===== config.mk =====
export PLATFORM = ihp-sg13g2
export DESIGN_NAME = fetch_unit
export DESIGN_NICKNAME = d
export VERILOG_FILES = /design/src/rtl/fetch_unit_pkg.sv /design/src/rtl/fetch_unit_ifid.sv /design/src/rtl/fetch_unit.sv
export SDC_FILE = /design/constraint.sdc
export NUM_CORES = 1
export LEC_CHECK = 0
export BUFFER_PORTS_ARGS = -buffer_cell sg13g2_buf_2
export CAP_MARGIN = 20
export CORE_MARGIN = 24
export CORE_UTILIZATION = 57
export CTS_CLUSTER_DIAMETER = 30
export DETAILED_ROUTE_END_ITERATION = 12
export PLACE_DENSITY = 0.81
export SYNTH_ARGS = -nofsm -noshare
export SYNTH_HDL_FRONTEND = slang
export SYNTH_SLANG_ARGS = --single-unit

===== constraint.sdc =====
create_clock -name clk -period 4.69 [get_ports clk]
set_input_delay 0.2345 -clock clk [delete_from_list [all_inputs] [get_ports clk]]
set_output_delay 0.2345 -clock clk [all_outputs]
set_load 0.02 [all_outputs]

===== src/rtl/fetch_unit_pkg.sv =====
// Shared definitions for the instruction-fetch stage: jump encodings, FSM states,
// the fetched-instruction packet and reset/bubble defaults.
package fetch_unit_pkg;

  localparam logic [31:0] DEFAULT_RESET_PC = 32'h0000_0000;
  localparam logic [31:0] DEFAULT_NOP_INST = 32'h0000_0013;  // addi x0,x0,0

  typedef enum logic [1:0] {
    JUMP_SEQ  = 2'd0,
    JUMP_BR   = 2'd1,
    JUMP_JALR = 2'd2,
    JUMP_RSVD = 2'd3
  } jump_t;

  typedef enum logic [1:0] {
    S_FETCH = 2'd0,
    S_HOLD  = 2'd1,
    S_DROP  = 2'd2
  } state_t;

  typedef struct packed {
    logic [31:0] inst;
    logic [31:0] pc;
  } fetch_pkt_t;

  function automatic logic [31:0] pc_plus4(input logic [31:0] pc);
    return pc + 32'd4;  // wraps modulo 2^32
  endfunction

endpackage


===== src/rtl/fetch_unit_ifid.sv =====
// IF/ID pipeline register: flush loads a bubble, stop holds, otherwise it
// takes the offered packet or a bubble when nothing is offered.
module ifid_reg
  import fetch_unit_pkg::*;
#(
  parameter logic [31:0] NOP_INST = DEFAULT_NOP_INST
) (
  input  logic        clk,
  input  logic        rst,
  input  logic        flush,
  input  logic        stop,
  input  logic        load,
  input  fetch_pkt_t  pkt,
  output logic [31:0] id_inst,
  output logic [31:0] id_pc,
  output logic [31:0] id_pc4,
  output logic        id_valid
);

  // NOTE: sequential state uses non-blocking (<=) so every flop samples
  // pre-edge values; blocking here would create order-dependent races.
  always_ff @(posedge clk or posedge rst) begin
    if (rst) begin
      id_inst  <= NOP_INST;
      id_valid <= 1'b0;
      id_pc    <= 32'h0000_0000;
      id_pc4   <= 32'h0000_0004;
    end else if (flush) begin
      // Bubble keeps the old pc fields so downstream sees stable values.
      id_inst  <= NOP_INST;
      id_valid <= 1'b0;
    end else if (!stop) begin
      if (load) begin
        id_inst  <= pkt.inst;
        id_pc    <= pkt.pc;
        id_pc4   <= pc_plus4(pkt.pc);
        id_valid <= 1'b1;
      end else begin
        id_inst  <= NOP_INST;
        id_valid <= 1'b0;
      end
    end
  end

endmodule


===== src/rtl/fetch_unit.sv =====
// Instruction-fetch stage: owns the PC, drives the imem request/ack handshake,
// applies stall/flush/redirect and skid-buffers an instruction during a stall.
module fetch_unit
  import fetch_unit_pkg::*;
#(
  parameter logic [31:0] RESET_PC = DEFAULT_RESET_PC,
  parameter logic [31:0] NOP_INST = DEFAULT_NOP_INST
) (
  input  logic        clk,
  input  logic        rst,
  input  logic        pc_stop,
  input  logic        if_id_stop,
  input  logic        if_id_flush,
  input  logic [1:0]  jump,
  input  logic [31:0] br_target,
  input  logic [31:0] jalr_target,
  output logic        imem_req,
  output logic [31:0] imem_addr,
  input  logic        imem_ack,
  input  logic [31:0] imem_rdata,
  output logic [31:0] id_pc,
  output logic [31:0] id_pc4,
  output logic [31:0] id_inst,
  output logic        id_valid
);

  state_t      state_q, state_d;
  logic [31:0] pc_q, pc_d;
  logic [31:0] drop_addr_q, drop_addr_d;  // address of the request being dropped
  fetch_pkt_t  buf_q, buf_d;

  logic        redirect;
  logic        stall;
  logic [31:0] target;
  logic        req_active;
  logic        ifid_load;
  fetch_pkt_t  ifid_pkt;

  // Reserved jump encoding falls through as sequential.
  always_comb begin
    redirect = (jump == JUMP_BR) || (jump == JUMP_JALR);
    target   = (jump == JUMP_BR) ? br_target : (jalr_target & 32'hFFFF_FFFE);
    stall    = pc_stop || if_id_stop;
  end

  // NOTE: every variable written below gets a default first, so no path
  // leaves one unassigned and no latch is inferred.
  always_comb begin
    state_d     = state_q;
    pc_d        = pc_q;
    drop_addr_d = drop_addr_q;
    buf_d       = buf_q;
    req_active  = 1'b0;
    imem_addr   = pc_q;
    ifid_load   = 1'b0;
    ifid_pkt    = '{inst: imem_rdata, pc: pc_q};

    unique case (state_q)
      S_FETCH: begin
        req_active = 1'b1;
        if (redirect) begin
          pc_d = target;
          if (!imem_ack) begin
            // Request already on the bus must complete at its original address.
            state_d     = S_DROP;
            drop_addr_d = pc_q;
          end
        end else if (!if_id_flush && imem_ack) begin
          pc_d = pc_plus4(pc_q);
          if (stall) begin
            buf_d   = '{inst: imem_rdata, pc: pc_q};
            state_d = S_HOLD;
          end else begin
            ifid_load = 1'b1;
          end
        end
      end

      S_HOLD: begin
        if (redirect) begin
          pc_d    = target;
          state_d = S_FETCH;
        end else if (if_id_flush) begin
          // Buffered instruction is squashed; refetch it after the flush.
          pc_d    = buf_q.pc;
          state_d = S_FETCH;
        end else if (!stall) begin
          ifid_load = 1'b1;
          ifid_pkt  = buf_q;
          state_d   = S_FETCH;
        end
      end

      S_DROP: begin
        req_active = 1'b1;
        imem_addr  = drop_addr_q;
        if (redirect) begin
          pc_d = target;
        end
        if (imem_ack) begin
          state_d = S_FETCH;
        end
      end

      default: begin
        state_d = S_FETCH;
      end
    endcase
  end

  // NOTE: request is gated combinationally by rst so it drops the moment
  // reset asserts, not on the next edge.
  assign imem_req = req_active && !rst;

  always_ff @(posedge clk or posedge rst) begin
    if (rst) begin
      state_q     <= S_FETCH;
      pc_q        <= RESET_PC;
      drop_addr_q <= RESET_PC;
      buf_q       <= '0;
    end else begin
      state_q     <= state_d;
      pc_q        <= pc_d;
      drop_addr_q <= drop_addr_d;
      buf_q       <= buf_d;
    end
  end

  ifid_reg #(
    .NOP_INST (NOP_INST)
  ) u_ifid (
    .clk      (clk),
    .rst      (rst),
    .flush    (if_id_flush),
    .stop     (if_id_stop),
    .load     (ifid_load),
    .pkt      (ifid_pkt),
    .id_inst  (id_inst),
    .id_pc    (id_pc),
    .id_pc4   (id_pc4),
    .id_valid (id_valid)
  );

endmodule


* Yosys cells after proc, flatten, opt, wreduce, memory -nomap -nowiden *
Cells that the tools add are included.

operators by class
  eq/ne operators = 12
  add/subtract/negate cells = 2
  reduce and logical (&&, ||, !) cells = 14
  muxes and demuxes = 34
  bitwise logic cells = 4

operators with widths
  cell                                                             number
  32-bit two-way mux                                               10
  64-bit two-way mux                                               4
  32-bit case mux with 3 select lines                              1
  32-bit by 3-bit adder with 32-bit output, second input constant  2
  2-bit two-way mux                                                8
  3-bit != test, second input constant                             4
  1-bit two-way mux                                                9
  3-bit AND reduction                                              3
  2-bit case mux with 3 select lines                               1
  5-bit AND reduction                                              1
  2-bit by 1-bit == test with 1-bit output, second input constant  2
  2-bit == test, second input constant                             2
  2-bit != test, second input constant                             2
  4-bit != test, second input constant                             1
  1-bit NOT                                                        4
  4-bit AND reduction                                              1
  3-bit nonzero test                                               1
  1-bit logical AND                                                2
  1-bit logical NOT                                                2
  2-bit logical NOT                                                1
  1-bit logical OR                                                 2
  2-bit by 1-bit != test with 1-bit output, second input constant  1
  1-bit case mux with 2 select lines                               1
  2-bit OR reduction                                               1

word-level totals
  output and inout port bits = 130
  input bits = 104
  register bits after elaboration = 227

* Logic depth before layout (Yosys ltp) *
Gate-level depths: netlist (run 1).

  depth after elaboration = 8
  mapped depth = 11
  depth with buffers taken out = 6

* Modules after synthesis *
From an unflattened synthesis (run 1), not the netlist that was laid out.

unflattened totals
  cells, all modules = 1219
  area, all modules = 21845.5 µm²

by module, submodules not included
  module      area each (µm²)  seq. area each (µm²)  cells an instance  instances
  fetch_unit  14066.5          6368.5                800                1
  ifid_reg    7779.1           4653.9                419                1

* Worst setup path before layout (run 1) *
Ideal clock, no wire load.

  path kind = input to register
  start point = in if_id_flush
  end point = reg u_ifid.id_pc4[29]
  library setup time = 122 ps
  stages on the path = 10
  arrival time = 1405 ps
  setup slack = 3163 ps
  data required time = 4568 ps
  path buffers = 4
  path through = buf_4 nor2_1 nand4_1 buf_4 mux2_1 buf_2 nand3_1 buf_2 nor3_1 mux2_1

on the way
  cells in the longest elaborated chain, start to end = 6
  elaborated cells on any way between the ends = 13
  classes of those cells = add/sub (1); mux (8); bitwise (1); reduce/logical (3)

RTL lines
  element                                                                                           line                   source
  start, declared                                                                                   fetch_unit.sv:13       input logic if_id_flush,
  parallel branches: the longest is 6 deep, another holds 32-bit by 3-bit adder with 32-bit output  n/a
  end signal, assigned                                                                              fetch_unit_ifid.sv:36  id_pc4 <= pc_plus4(pkt.pc);
  end, declared                                                                                     fetch_unit_ifid.sv:16  output logic [31:0] id_pc4,

Parallel ways; which one is timed is not known.
A chain may end at the register's enable or synchronous reset.

* Worst setup path in the final report (run 1) *
  start point = reg state_q[1]
  end point = reg u_ifid.id_pc4[29]

on the way
  cells in the longest elaborated chain, start to end = 3
  elaborated cells on any way between the ends = 6
  classes of those cells = add/sub (1); eq/ne (1); mux (2); reduce/logical (2)

RTL lines
  element                                                                                 line               source
  start, declared                                                                         fetch_unit.sv:27   state_t state_q, state_d;
  start signal, assigned                                                                  fetch_unit.sv:122  state_q <= state_d;
  2-bit by 1-bit == test with 1-bit output / 2-bit logical NOT (equally long branches)    fetch_unit.sv:58   unique case (state_q)
  64-bit two-way mux / 1-bit case mux with 2 select lines (equally long branches)         fetch_unit.sv:58
  32-bit by 3-bit adder with 32-bit output / 3-bit AND reduction (equally long branches)  n/a

Parallel ways exist; a longest one is shown, timed or not.

==> key figures, run 1 <==
Synthesis
  • Yosys warns: 1
  • Largest cells by area after synthesis: dfrbpq_1 50%, mux2_1 15%, o21ai_1 6.4%, nand2_1 4.3%, a22oi_1 2.6%
  • Post-Syn Area: 22100 µm²
  • Syn Area/Cell: 17.8 µm²
  • Yosys top cell area share: 0.499
  • Syn nets: 1347
  • Synth Instances: 1243
  • Sequential fraction of the synthesis area: 0.499
  • Synth Register Bits: 225
  • Leading area contributor after synthesis: dfrbpq_1
  • Synth unique cells: 32

GRT
  • First-pass GRT wire length: 78700 µm
  • Initial antenna violation count: 0
  • Vias in the first global route: 10600
  • GRT overflow: 0
  • GRT Total Usage: 0.111
  • Largest net degree at the start of global routing: 9

Timing
  • Crit share post-route: 0.488
  • Min Clock Period, post-route: 2.29 ns
  • Final Setup Violations: 0
  • Rel. slew slack: 0.757
  • Max Fclk: 437 MHz
  • Worst Max-Slew Pin Slew: 0.608 ns
  • Final slew viol count: 0
  • Setup TNS: 0 ns
  • RSZ-0062 raised after global routing: false
  • Hold Worst Slack: 0.0739 ns
  • Max-fanout violation count: 0
  • Final Hold Viols: 0
  • Worst setup margin: 2.40 ns
  • Fin Clk Skew: 0.0154 ns

Final layout
  • Share of cells above drive strength 1: 0.208
  • Nets: 1664
  • Ant. Diodes: 0
  • Finished Layout Cells: 1605
  • Synth-to-layout area growth: 24.4%
  • Final design area excluding fillers: 27500 µm²

Worst setup path
  • CP Capture Type: register
  • Reg2reg end: u_ifid.id_pc4[29]$_DFFE_PP0P_
  • WP data arrival: 2.51 ns
  • CP Launch Type: register
  • R2R Setup Slk: 2.40 ns
  • Slowest cell on the critical path: nand4_1
  • CP top delay family: simple AND/OR/NAND/NOR gates
  • Critical path fanouts, max: 8
  • Largest incremental delay on the critical path: 0.55 ns
  • Worst r2r src: state_q[1]$_DFFE_PP0P_
  • Required @ worst endpoint: 4.91 ns
  • R2R depth: 8
  • Crit path buf inv count: 2
  • Setup CP Type: reg -> reg
  • Worst-path cell chain: nor2_1 > nand4_1 > mux2_1 > buf_1 > nand3_1 > buf_1 > nor3_1 > mux2_1

Clocking
  • CTS root buffer: buf_8
  • Clk Latency, worst-skew pair: 0.33 ns
  • Clock Tree Buf Depth: 3
  • H-Tree Depth: 3
  • Reg clk slew, reported paths: 0.02 ns
  • Quantity of gates resized following cts: 0
  • Setup Fix Bufs, Post-CTS: 0
  • CTS tree: done
  • Sink Count: 225
  • # hold bufs at CTS: 0
  • Num CTS Buffers: 62

Floorplan
  • Die ar.: 60000 µm²
  • I/O pins: 234
  • Core ar.: 37900 µm²
  • Tap cell count: 0
  • Die Wd: 245 µm
  • Chip Height: 245 µm
  • Rows: 51
  • Initial Util: 0.583

Drt
  • Drt total wl: 52400 µm
  • Metal4 routed WL: 2160 µm
  • DRT Metal2 WL: 25700 µm
  • Post-DRT Antenna Nets: 0
  • Drt wl/cell: 32.6 µm
  • Metal3 routed WL: 24500 µm
  • Post-route DRC: 0
  • 1st-iter DRT viols: 773
  • Vias per cell: 6.64
  • Vias post-DR: 10700
  • Initial DRT Pass Iterations: 5

Placed design
  • Placed cells: 1496
  • Dpl hpwl: 39900 µm
  • Post-Place Worst Slack: 2.16 ns
  • I/O Buffers: 232
  • Cell Area, Placed: 24100 µm²
  • Final GP Congestion: 0.567

Pwr
  • Power density over the cells: 299 nW/µm²
  • Maximum vdd ir drop: 8920 µV
  • Leak: 901 nW

Worst hold path
  • Hold path start: imem_ack
  • Hold endpoint: state_q[1]$_DFFE_PP0P_
  • Hold Crit Class: in -> reg
  • Hold depth: 2

Run
  • Max-Cap Viols: 0

Run status
  • Outcome: complete, no violations
## logic make-up after synthesis
group | Yosys count | share of synthesized area
xor+xnor | 24 | 0.0158
compound gates | 289 | 0.133
buf+inv | 170 | 0.0645
mux | 182 | 0.149
flops | 225 | 0.499
simple gates | 353 | 0.139
## Yosys cell counts
master and number:
dfrbpq_1 225, xnor2_1 7, nor3_2 1, or2_1 3, nor4_1 9, and2_1 26, nand3_1 30, nor2_1 53
buf_2 48, buf_8 2, a22oi_1 52, mux2_1 182, o21ai_1 156, nand4_1 22, and3_1 11, nor2b_1 7
a21oi_1 37, nor3_1 21, buf_1 65, a221oi_1 31, and4_1 4, buf_4 19, or3_1 6, nand3b_1 1
nand2_1 132, a21o_1 13, or4_1 5, nor2_2 2, xor2_1 17, inv_1 36, nor4_2 2, nand2b_1 18
## layout make-up
class                      count  area, µm²
fill                        1560      10400
clock buffer                  79       3190
inverter                      36        196
multi-input combinational    848       9660
sequential                   225      11000
clock inverter                30        210
timing repair buffer         387       3230
## metrics by stage
step / utilization / total power, mW
detailed placement: 0.635 / 5.20
CTS: 0.725 / 8.22
global placement: 0.635 / 5.14
global route: 0.725 / 8.48
floorplan: - / 4.65
finish: 0.725 / 8.21
## worst max-delay path by stage
| stage | slack [ns] | endpoint | cells past startpoint | startpoint |
|---|---|---|---|---|
| finish | 2.40 | u_ifid.id_pc4[29]$_DFFE_PP0P_ | 8 | state_q[1]$_DFFE_PP0P_ |
| global route | 2.24 | u_ifid.id_pc4[5]$_DFFE_PP0P_ | 11 | state_q[0]$_DFFE_PP0P_ |
| CTS | 2.44 | u_ifid.id_pc4[29]$_DFFE_PP0P_ | 8 | state_q[1]$_DFFE_PP0P_ |
| detailed placement | 2.16 | u_ifid.id_pc4[29]$_DFFE_PP0P_ | 9 | jump[1] |
| global placement | 2.21 | u_ifid.id_pc4[29]$_DFFE_PP0P_ | 9 | jump[1] |
| floorplan | 0.44 | buf_q[0]$_DFFE_PP0P_ | 1 | rst |
## per-layer routing
layer / vias up / GRT usage / part of all wire
Metal1: 5268 / - / -
Metal2: 5010 / 0.268 / 0.49
Metal3: 377 / 0.183 / 0.47
Metal4: 0 / 0.00149 / 0.041
Metal5: - / 0 / 0
## layout by cell type, fill, tap and decap left out, types with 13 or more instances in the layout
master,netlist,final
a221oi_1,31,31
o21ai_1,156,156
a21o_1,13,13
a21oi_1,37,37
and2_1,26,26
inv_2,0,14
nand2b_1,18,18
a22oi_1,52,52
mux2_1,182,182
inv_1,36,48
nor2_1,53,53
nand3_1,30,30
nor3_1,21,21
dfrbpq_1,225,225
buf_16,0,61
nand4_1,22,22
buf_1,65,155
nand2_1,132,132
buf_2,48,232
xor2_1,17,17
buf_8,2,18
## report_power, final
| part | switching [mW] | total (mW) | internal, mW |
|---|---|---|---|
| clock | 0.813 | 3.00 | 2.18 |
| sequential | 0.349 | 3.80 | 3.45 |
| combinational | 0.796 | 1.42 | 0.623 |
## state kept, by name, summed over array words and instances, names as in the netlist
| register | cells |
|---|---|
| buf_q | 64 |
| u_ifid.id_pc4 | 30 |
| pc_q | 32 |
| u_ifid.id_valid | 1 |
| u_ifid.id_pc | 32 |
| drop_addr_q | 32 |
| u_ifid.id_inst | 32 |
| state_q | 2 |
No activity file was read; power rests on OpenSTA's default activity.
==> inputs of run 2 (changes only) <==
--- a/config.mk
+++ b/config.mk
@@ -8,10 +8,10 @@
 export BUFFER_PORTS_ARGS = -buffer_cell sg13g2_buf_2
 export CAP_MARGIN = 20
 export CORE_MARGIN = 24
-export CORE_UTILIZATION = 57
+export CORE_UTILIZATION = 51
 export CTS_CLUSTER_DIAMETER = 30
 export DETAILED_ROUTE_END_ITERATION = 12
-export PLACE_DENSITY = 0.81
+export PLACE_DENSITY = 0.76
 export SYNTH_ARGS = -nofsm -noshare
 export SYNTH_HDL_FRONTEND = slang
 export SYNTH_SLANG_ARGS = --single-unit
==> constraint.sdc (replaced) <==
create_clock -name clk -period 2 [get_ports clk]
set_input_delay 0.1 -clock clk [delete_from_list [all_inputs] [get_ports clk]]
set_output_delay 0.1 -clock clk [all_outputs]
set_load 0.02 [all_outputs]
==> key figures, run 2 (synthesized netlist as in run 1, its figures left out) <==
Run status
  • Outcome: finished, violations left
  • Failing checks: fanout limit

Worst hold path
  • Hold endpoint: pc_q[25]$_DFFE_PP0P_
  • Hold Crit Class: in -> reg
  • Hold depth: 5 (+3)
  • Hold path start: br_target[25]

Timing
  • Final Setup Violations: 0 (unchanged)
  • Setup TNS: 0 ns (unchanged)
  • Max-fanout violation count: 1 (+1)
  • Worst setup margin: 0.0923 ns (-2.31 ns)
  • Hold Worst Slack: 0.0312 ns (-0.0427 ns)
  • Final slew viol count: 0 (unchanged)
  • Fin Clk Skew: 0.0123 ns (-0.00314 ns)
  • Rel. slew slack: 0.798 (+0.0409)
  • Crit share post-route: 0.954
  • Worst Max-Slew Pin Slew: 0.506 ns (-0.103 ns)
  • Final Hold Viols: 0 (unchanged)
  • Min Clock Period, post-route: 1.91 ns
  • Max Fclk: 524 MHz

Floorplan
  • Tap cell count: 0 (unchanged)
  • Die Wd: 256 µm (+4.6%)
  • Core ar.: 42400 µm² (+12%)
  • Initial Util: 0.521 (-0.0616)
  • I/O pins: 234 (unchanged)
  • Rows: 54 (+5.9%)
  • Chip Height: 256 µm (+4.6%)
  • Die ar.: 65600 µm² (+9.4%)

GRT
  • Largest net degree at the start of global routing: 17 (+8)
  • GRT Total Usage: 0.112 (+0.00111)
  • GRT overflow: 0 (unchanged)
  • Vias in the first global route: 11300 (+5.9%)
  • First-pass GRT wire length: 84600 µm (+7.4%)
  • Initial antenna violation count: 0 (unchanged)

Final layout
  • Max reg flops: 64 (unchanged)
  • Final core occ: 0.690 (-0.0351)
  • Final design area excluding fillers: 29300 µm² (+6.4%)
  • Reg area: 11000 µm² (unchanged)
  • # fillers: 1794 (+15%)
  • Share of cells above drive strength 1: 0.224 (+0.0155)
  • Most common cell after layout, fill and taps aside: buf_2
  • Nets: 1752 (+5.3%)
  • Ant. Diodes: 0 (unchanged)
  • Area of the multi-input gates: 9660 µm² (about the same)
  • Synth-to-layout area growth: 32.4%
  • Commonest cells after routing, fill and taps aside: 249 x buf_2, 225 x dfrbpq_1, 182 x mux2_1
  • Most flops, register: buf_q

Clocking
  • Clk Latency, worst-skew pair: 0.39 ns (+0.06 ns)
  • Clock Tree Buf Depth: 3 (unchanged)
  • Num CTS Buffers: 74 (+19%)
  • CTS root buffer: buf_8
  • CTS tree: done
  • Sink Count: 225 (unchanged)
  • Reg clk slew, reported paths: 0.02 ns (about the same)
  • H-Tree Depth: 4 (+1)

Drt
  • Post-DRT Antenna Nets: 0 (unchanged)
  • 1st-iter DRT viols: 730 (-5.6%)
  • Drt wl/cell: 33.8 µm (+3.6%)
  • DRT Metal2 WL: 28500 µm (+11%)
  • Initial DRT Pass Iterations: 5 (unchanged)
  • Drt total wl: 57000 µm (+8.8%)
  • Post-route DRC: 0 (unchanged)
  • Metal4 routed WL: 2280 µm (+5.5%)
  • Vias per cell: 6.66 (+0.39%)
  • Metal3 routed WL: 26200 µm (+6.7%)
  • Vias post-DR: 11200 (+5.5%)

Placed design
  • I/O Buffers: 232 (unchanged)
  • Cell Area, Placed: 24500 µm² (+1.7%)
  • Post-Place Worst Slack: 0.207 ns (-1.96 ns)
  • Dpl hpwl: 42300 µm (+5.8%)
  • Final GP Congestion: 0.578 (+1.9%)

Worst setup path
  • Setup CP Type: in -> reg
  • CP Capture Type: register
  • Required @ worst endpoint: 2.24 ns (-2.67 ns)
  • Critical path fanouts, max: 8 (unchanged)
  • Critical Path Start: if_id_flush
  • R2R Setup Slk: 0.14 ns (-2.26 ns)
  • CP Launch Type: primary input
  • WP data arrival: 2.15 ns (-0.36 ns)
  • R2R depth: 9 (+1)
  • Worst r2r src: state_q[1]$_DFFE_PP0P_
  • Reg2reg end: u_ifid.id_pc4[22]$_DFFE_PP0P_

Run
  • Max-Cap Viols: 0 (unchanged)

Pwr
  • Power density over the cells: 714 nW/µm² (+140%)
  • Maximum vdd ir drop: 20600 µV (+130%)
  • Leak: 1110 nW (+23%)
## run 2: how the worst max path moves through the flow
stage / to / slack, ns / cells past startpoint
after floorplan: u_ifid.id_pc4[29]$_DFFE_PP0P_ / 0.61 / 9
after global placement: u_ifid.id_pc4[31]$_DFFE_PP0P_ / 0.29 / 8
after detailed placement: u_ifid.id_pc4[29]$_DFFE_PP0P_ / 0.21 / 8
after CTS: imem_addr[10] / 0.05 / 7
after global routing: imem_addr[22] / -0.001 / 7
final: u_ifid.id_pc4[22]$_DFFE_PP0P_ / 0.09 / 11
## run 2: area by class of cell
class,instances,area share
clock inverter,22,0.00595
multi-input combinational,848,0.330
clock buffer,92,0.135
timing repair buffer,463,0.145
sequential,225,0.377
inverter,36,0.00688
## run 2: where the power goes
group	internal (mW)	switching (mW)	total [mW]
sequential	8.10	0.805	8.90
clock	6.36	2.18	8.54
combinational	1.53	1.93	3.46
## run 2: what timing repair did
action | CTS | global route
setup buffers | 0 | 2
endpoints found under the hold margin | 66 | 0
hold buffers | 36 | 0
gates resized for setup | 0 | 2
setup endpoints to repair | 0 | 18
## run 2: metal layers
| metal | up-vias | global-route usage | part of all wire |
|---|---|---|---|
| Metal5 | - | 0 | 0 |
| Metal3 | 427 | 0.182 | 0.46 |
| Metal1 | 5437 | - | - |
| Metal4 | 0 | 0.00219 | 0.040 |
| Metal2 | 5372 | 0.273 | 0.50 |
## run 2: per-stage QoR
stage / power [mW] / instances
4_1_cts: 20.9 / 1684
2_1_floorplan: 10.8 / 1243
5_1_grt: 21.5 / 1686
3_5_place_dp: 12.3 / 1534
3_3_place_gp: 12.1 / 1534
6_report: 20.9 / 1686
## run 2: critical path: stages
cell and delay, ns:
dlygate4sd3_1 0.37, buf_2 0.11, nor2_1 0.18, nand4_1 0.22, buf_8 0.14, buf_1 0.10, mux2_1 0.16, buf_1 0.18
nand4_1 0.28, xor2_1 0.17, o21ai_1 0.12
==> inputs of run 3 (changes only) <==
--- a/config.mk
+++ b/config.mk
@@ -11,7 +11,8 @@
 export CORE_UTILIZATION = 51
 export CTS_CLUSTER_DIAMETER = 30
 export DETAILED_ROUTE_END_ITERATION = 12
-export PLACE_DENSITY = 0.76
+export PLACE_DENSITY = 0.77
 export SYNTH_ARGS = -nofsm -noshare
 export SYNTH_HDL_FRONTEND = slang
 export SYNTH_SLANG_ARGS = --single-unit
+export TNS_END_PERCENT = 100
==> key figures, run 3 (synthesized netlist as in run 1, its figures left out) <==
Clocking
  • CTS root buffer: buf_8
  • Num CTS Buffers: 75 (+1.4%)
  • Quantity of gates resized following cts: 0 (unchanged)
  • Clock Tree Buf Depth: 3 (unchanged)
  • CTS tree: done
  • H-Tree Depth: 4 (unchanged)
  • Clk Latency, worst-skew pair: 0.39 ns (about the same)
  • Reg clk slew, reported paths: 0.02 ns (about the same)
  • Setup Fix Bufs, Post-CTS: 0 (unchanged)
  • Sink Count: 225 (unchanged)

GRT
  • First-pass GRT wire length: 84900 µm (+0.32%)
  • Initial antenna violation count: 0 (unchanged)
  • Vias in the first global route: 11100 (-1.4%)
  • GRT overflow: 0 (unchanged)
  • GRT Total Usage: 0.113 (+0.00135)
  • Largest net degree at the start of global routing: 17 (unchanged)

Timing
  • RSZ-0062 raised after global routing: false
  • Setup TNS: 0 ns (unchanged)
  • Fin Clk Skew: 0.00897 ns (-0.00331 ns)
  • Rel. slew slack: 0.820 (+0.0214)
  • Final Hold Viols: 0 (unchanged)
  • Final slew viol count: 0 (unchanged)
  • Min Clock Period, post-route: 1.85 ns (-0.0607 ns)
  • Max Fclk: 541 MHz (+3.3%)
  • Max-fanout violation count: 1 (unchanged)
  • Crit share post-route: 0.923 (-0.0303)
  • Worst Max-Slew Pin Slew: 0.452 ns (-0.0537 ns)
  • Final Setup Violations: 0 (unchanged)

Final layout
  • Share of cells above drive strength 1: 0.221 (-0.00277)
  • Most flops, register: buf_q
  • Commonest cells after routing, fill and taps aside: 247 x buf_2, 225 x dfrbpq_1, 182 x mux2_1
  • Ant. Diodes: 0 (unchanged)
  • Nets: 1743 (-0.51%)
  • Most common cell after layout, fill and taps aside: buf_2
  • Max reg flops: 64 (unchanged)
  • Synth-to-layout area growth: 32.3% (about the same)

Drt
  • 1st-iter DRT viols: 792 (+8.5%)
  • Drt wl/cell: 34.2 µm (+1.3%)
  • Vias post-DR: 11100 (-1.2%)
  • Post-route DRC: 0 (unchanged)
  • Initial DRT Pass Iterations: 5 (unchanged)
  • Vias per cell: 6.61 (-0.88%)
  • Drt total wl: 57500 µm (+0.91%)
  • Post-DRT Antenna Nets: 0 (unchanged)

Run status
  • Outcome: finished, violations left
  • Failing checks: fanout limit

Placed design
  • I/O Buffers: 232 (unchanged)
  • Dpl hpwl: 41800 µm (-0.99%)
  • Final GP Congestion: 0.569 (-1.6%)

Worst setup path
  • Slowest cell on the critical path: nand4_1
  • Largest incremental delay on the critical path: 0.26 ns (-0.11 ns)
  • Setup CP Type: reg -> reg
  • CP Launch Type: register
  • CP Capture Type: register
  • Required @ worst endpoint: 2.25 ns (about the same)
  • WP data arrival: 2.10 ns (-0.05 ns)
  • Critical path fanouts, max: 8 (unchanged)
  • Worst-path cell chain: nor2_1 > nand4_1 > buf_2 > buf_1 > buf_1 > mux2_1 > nand4_1 > xor2_1 > o21ai_1

Floorplan
  • Chip Height: 256 µm (unchanged)
  • Tap cell count: 0 (unchanged)
  • Core ar.: 42400 µm² (unchanged)
  • I/O pins: 234 (unchanged)
  • Initial Util: 0.521 (unchanged)
  • Die Wd: 256 µm (unchanged)
  • Die ar.: 65600 µm² (unchanged)
  • Rows: 54 (unchanged)

Pwr
  • Leak: 1120 nW (+0.90%)
  • Maximum vdd ir drop: 9710 µV (-53%)
  • Power density over the cells: 717 nW/µm² (+0.46%)
  • Tot Pwr: 21.0 mW (+0.36%)

Run
  • Max-Cap Viols: 0 (unchanged)

Worst hold path
  • Hold Crit Class: in -> reg
[run 3: cell count changes in the layout (fill, tap and decap cells not counted)]
cell     delta
buf_1       -7
buf_2       -2
buf_4       -3
buf_8       +3
inv_1       +6
inv_2       -5
inv_4       +2
nor2b_1     +1
nor2b_2     -1
[run 3: routing by layer]
metal	part of all wire	vias to the layer above	wire length, µm	global-route usage
Metal5	0.0013	-	75	0
Metal4	0.044	9	2510	0.00351
Metal3	0.45	414	25700	0.180
Metal2	0.51	5235	29200	0.281
Metal1	-	5439	-	-
[run 3: power by group]
| group | switching [mW] | internal [mW] |
|---|---|---|
| logic | 1.94 | 1.52 |
| clock network | 2.20 | 6.40 |
| registers | 0.821 | 8.10 |
[run 3: what timing repair did]
item,4_1_cts,5_1_grt
hold buffers,36,0
endpoints found under the hold margin,67,0
endpoints found under the setup margin,0,0
[run 3: cell type report]
type | count | area [µm²]
repair buffers | 453 | 4190
multi-input cells | 848 | 9660
clock inverters | 25 | 192
fillers | 1760 | 13200
inverters | 36 | 201
flip-flops and latches | 225 | 11000
clock buffers | 93 | 3980
[run 3: worst paths after layout]
path / end / cells past startpoint / slack [ns] / startpoint
min reg2reg: u_ifid.id_pc4[7]$_DFFE_PP0P_ / 2 / 0.28 / u_ifid.id_pc4[7]$_DFFE_PP0P_
min: pc_q[26]$_DFFE_PP0P_ / 5 / 0.04 / jalr_target[26]
max in group asynchronous: buf_q[59]$_DFFE_PP0P_ / 6 / 0.87 / rst
max: u_ifid.id_pc4[22]$_DFFE_PP0P_ / 9 / 0.15 / state_q[1]$_DFFE_PP0P_
max reg2reg: u_ifid.id_pc4[22]$_DFFE_PP0P_ / 9 / 0.15 / state_q[1]$_DFFE_PP0P_
min in group asynchronous: drop_addr_q[30]$_DFFE_PP0P_ / 3 / 0.38 / rst
[run 3: metrics by stage]
stage | area [µm²] | setup WS [ns] | util | hold WS (ns) | instances
after floorplan | 22100 | 0.605 | - | 0.159 | 1243
after global placement | 24500 | 0.353 | 0.577 | 0.271 | 1526
after global routing | 29200 | 0.0363 | 0.689 | 0.00277 | 1680
after CTS | 29200 | 0.175 | 0.689 | 0.00289 | 1680
final | 29200 | 0.153 | 0.689 | 0.0357 | 1680
after detailed placement | 24500 | 0.271 | 0.577 | 0.275 | 1526
[run 3: worst max-delay path, delay by kind of cell, from the launching register on]
| kind | cells | cell delay (ns) |
|---|---|---|
| multiplexers | 1 | 0.15 |
| flip-flops | 1 | 0.22 |
| AND/OR/NAND/NOR | 3 | 0.63 |
| AO/OA/AOI/OAI | 1 | 0.10 |
| buffers and inverters | 3 | 0.45 |
| XOR/XNOR | 1 | 0.16 |
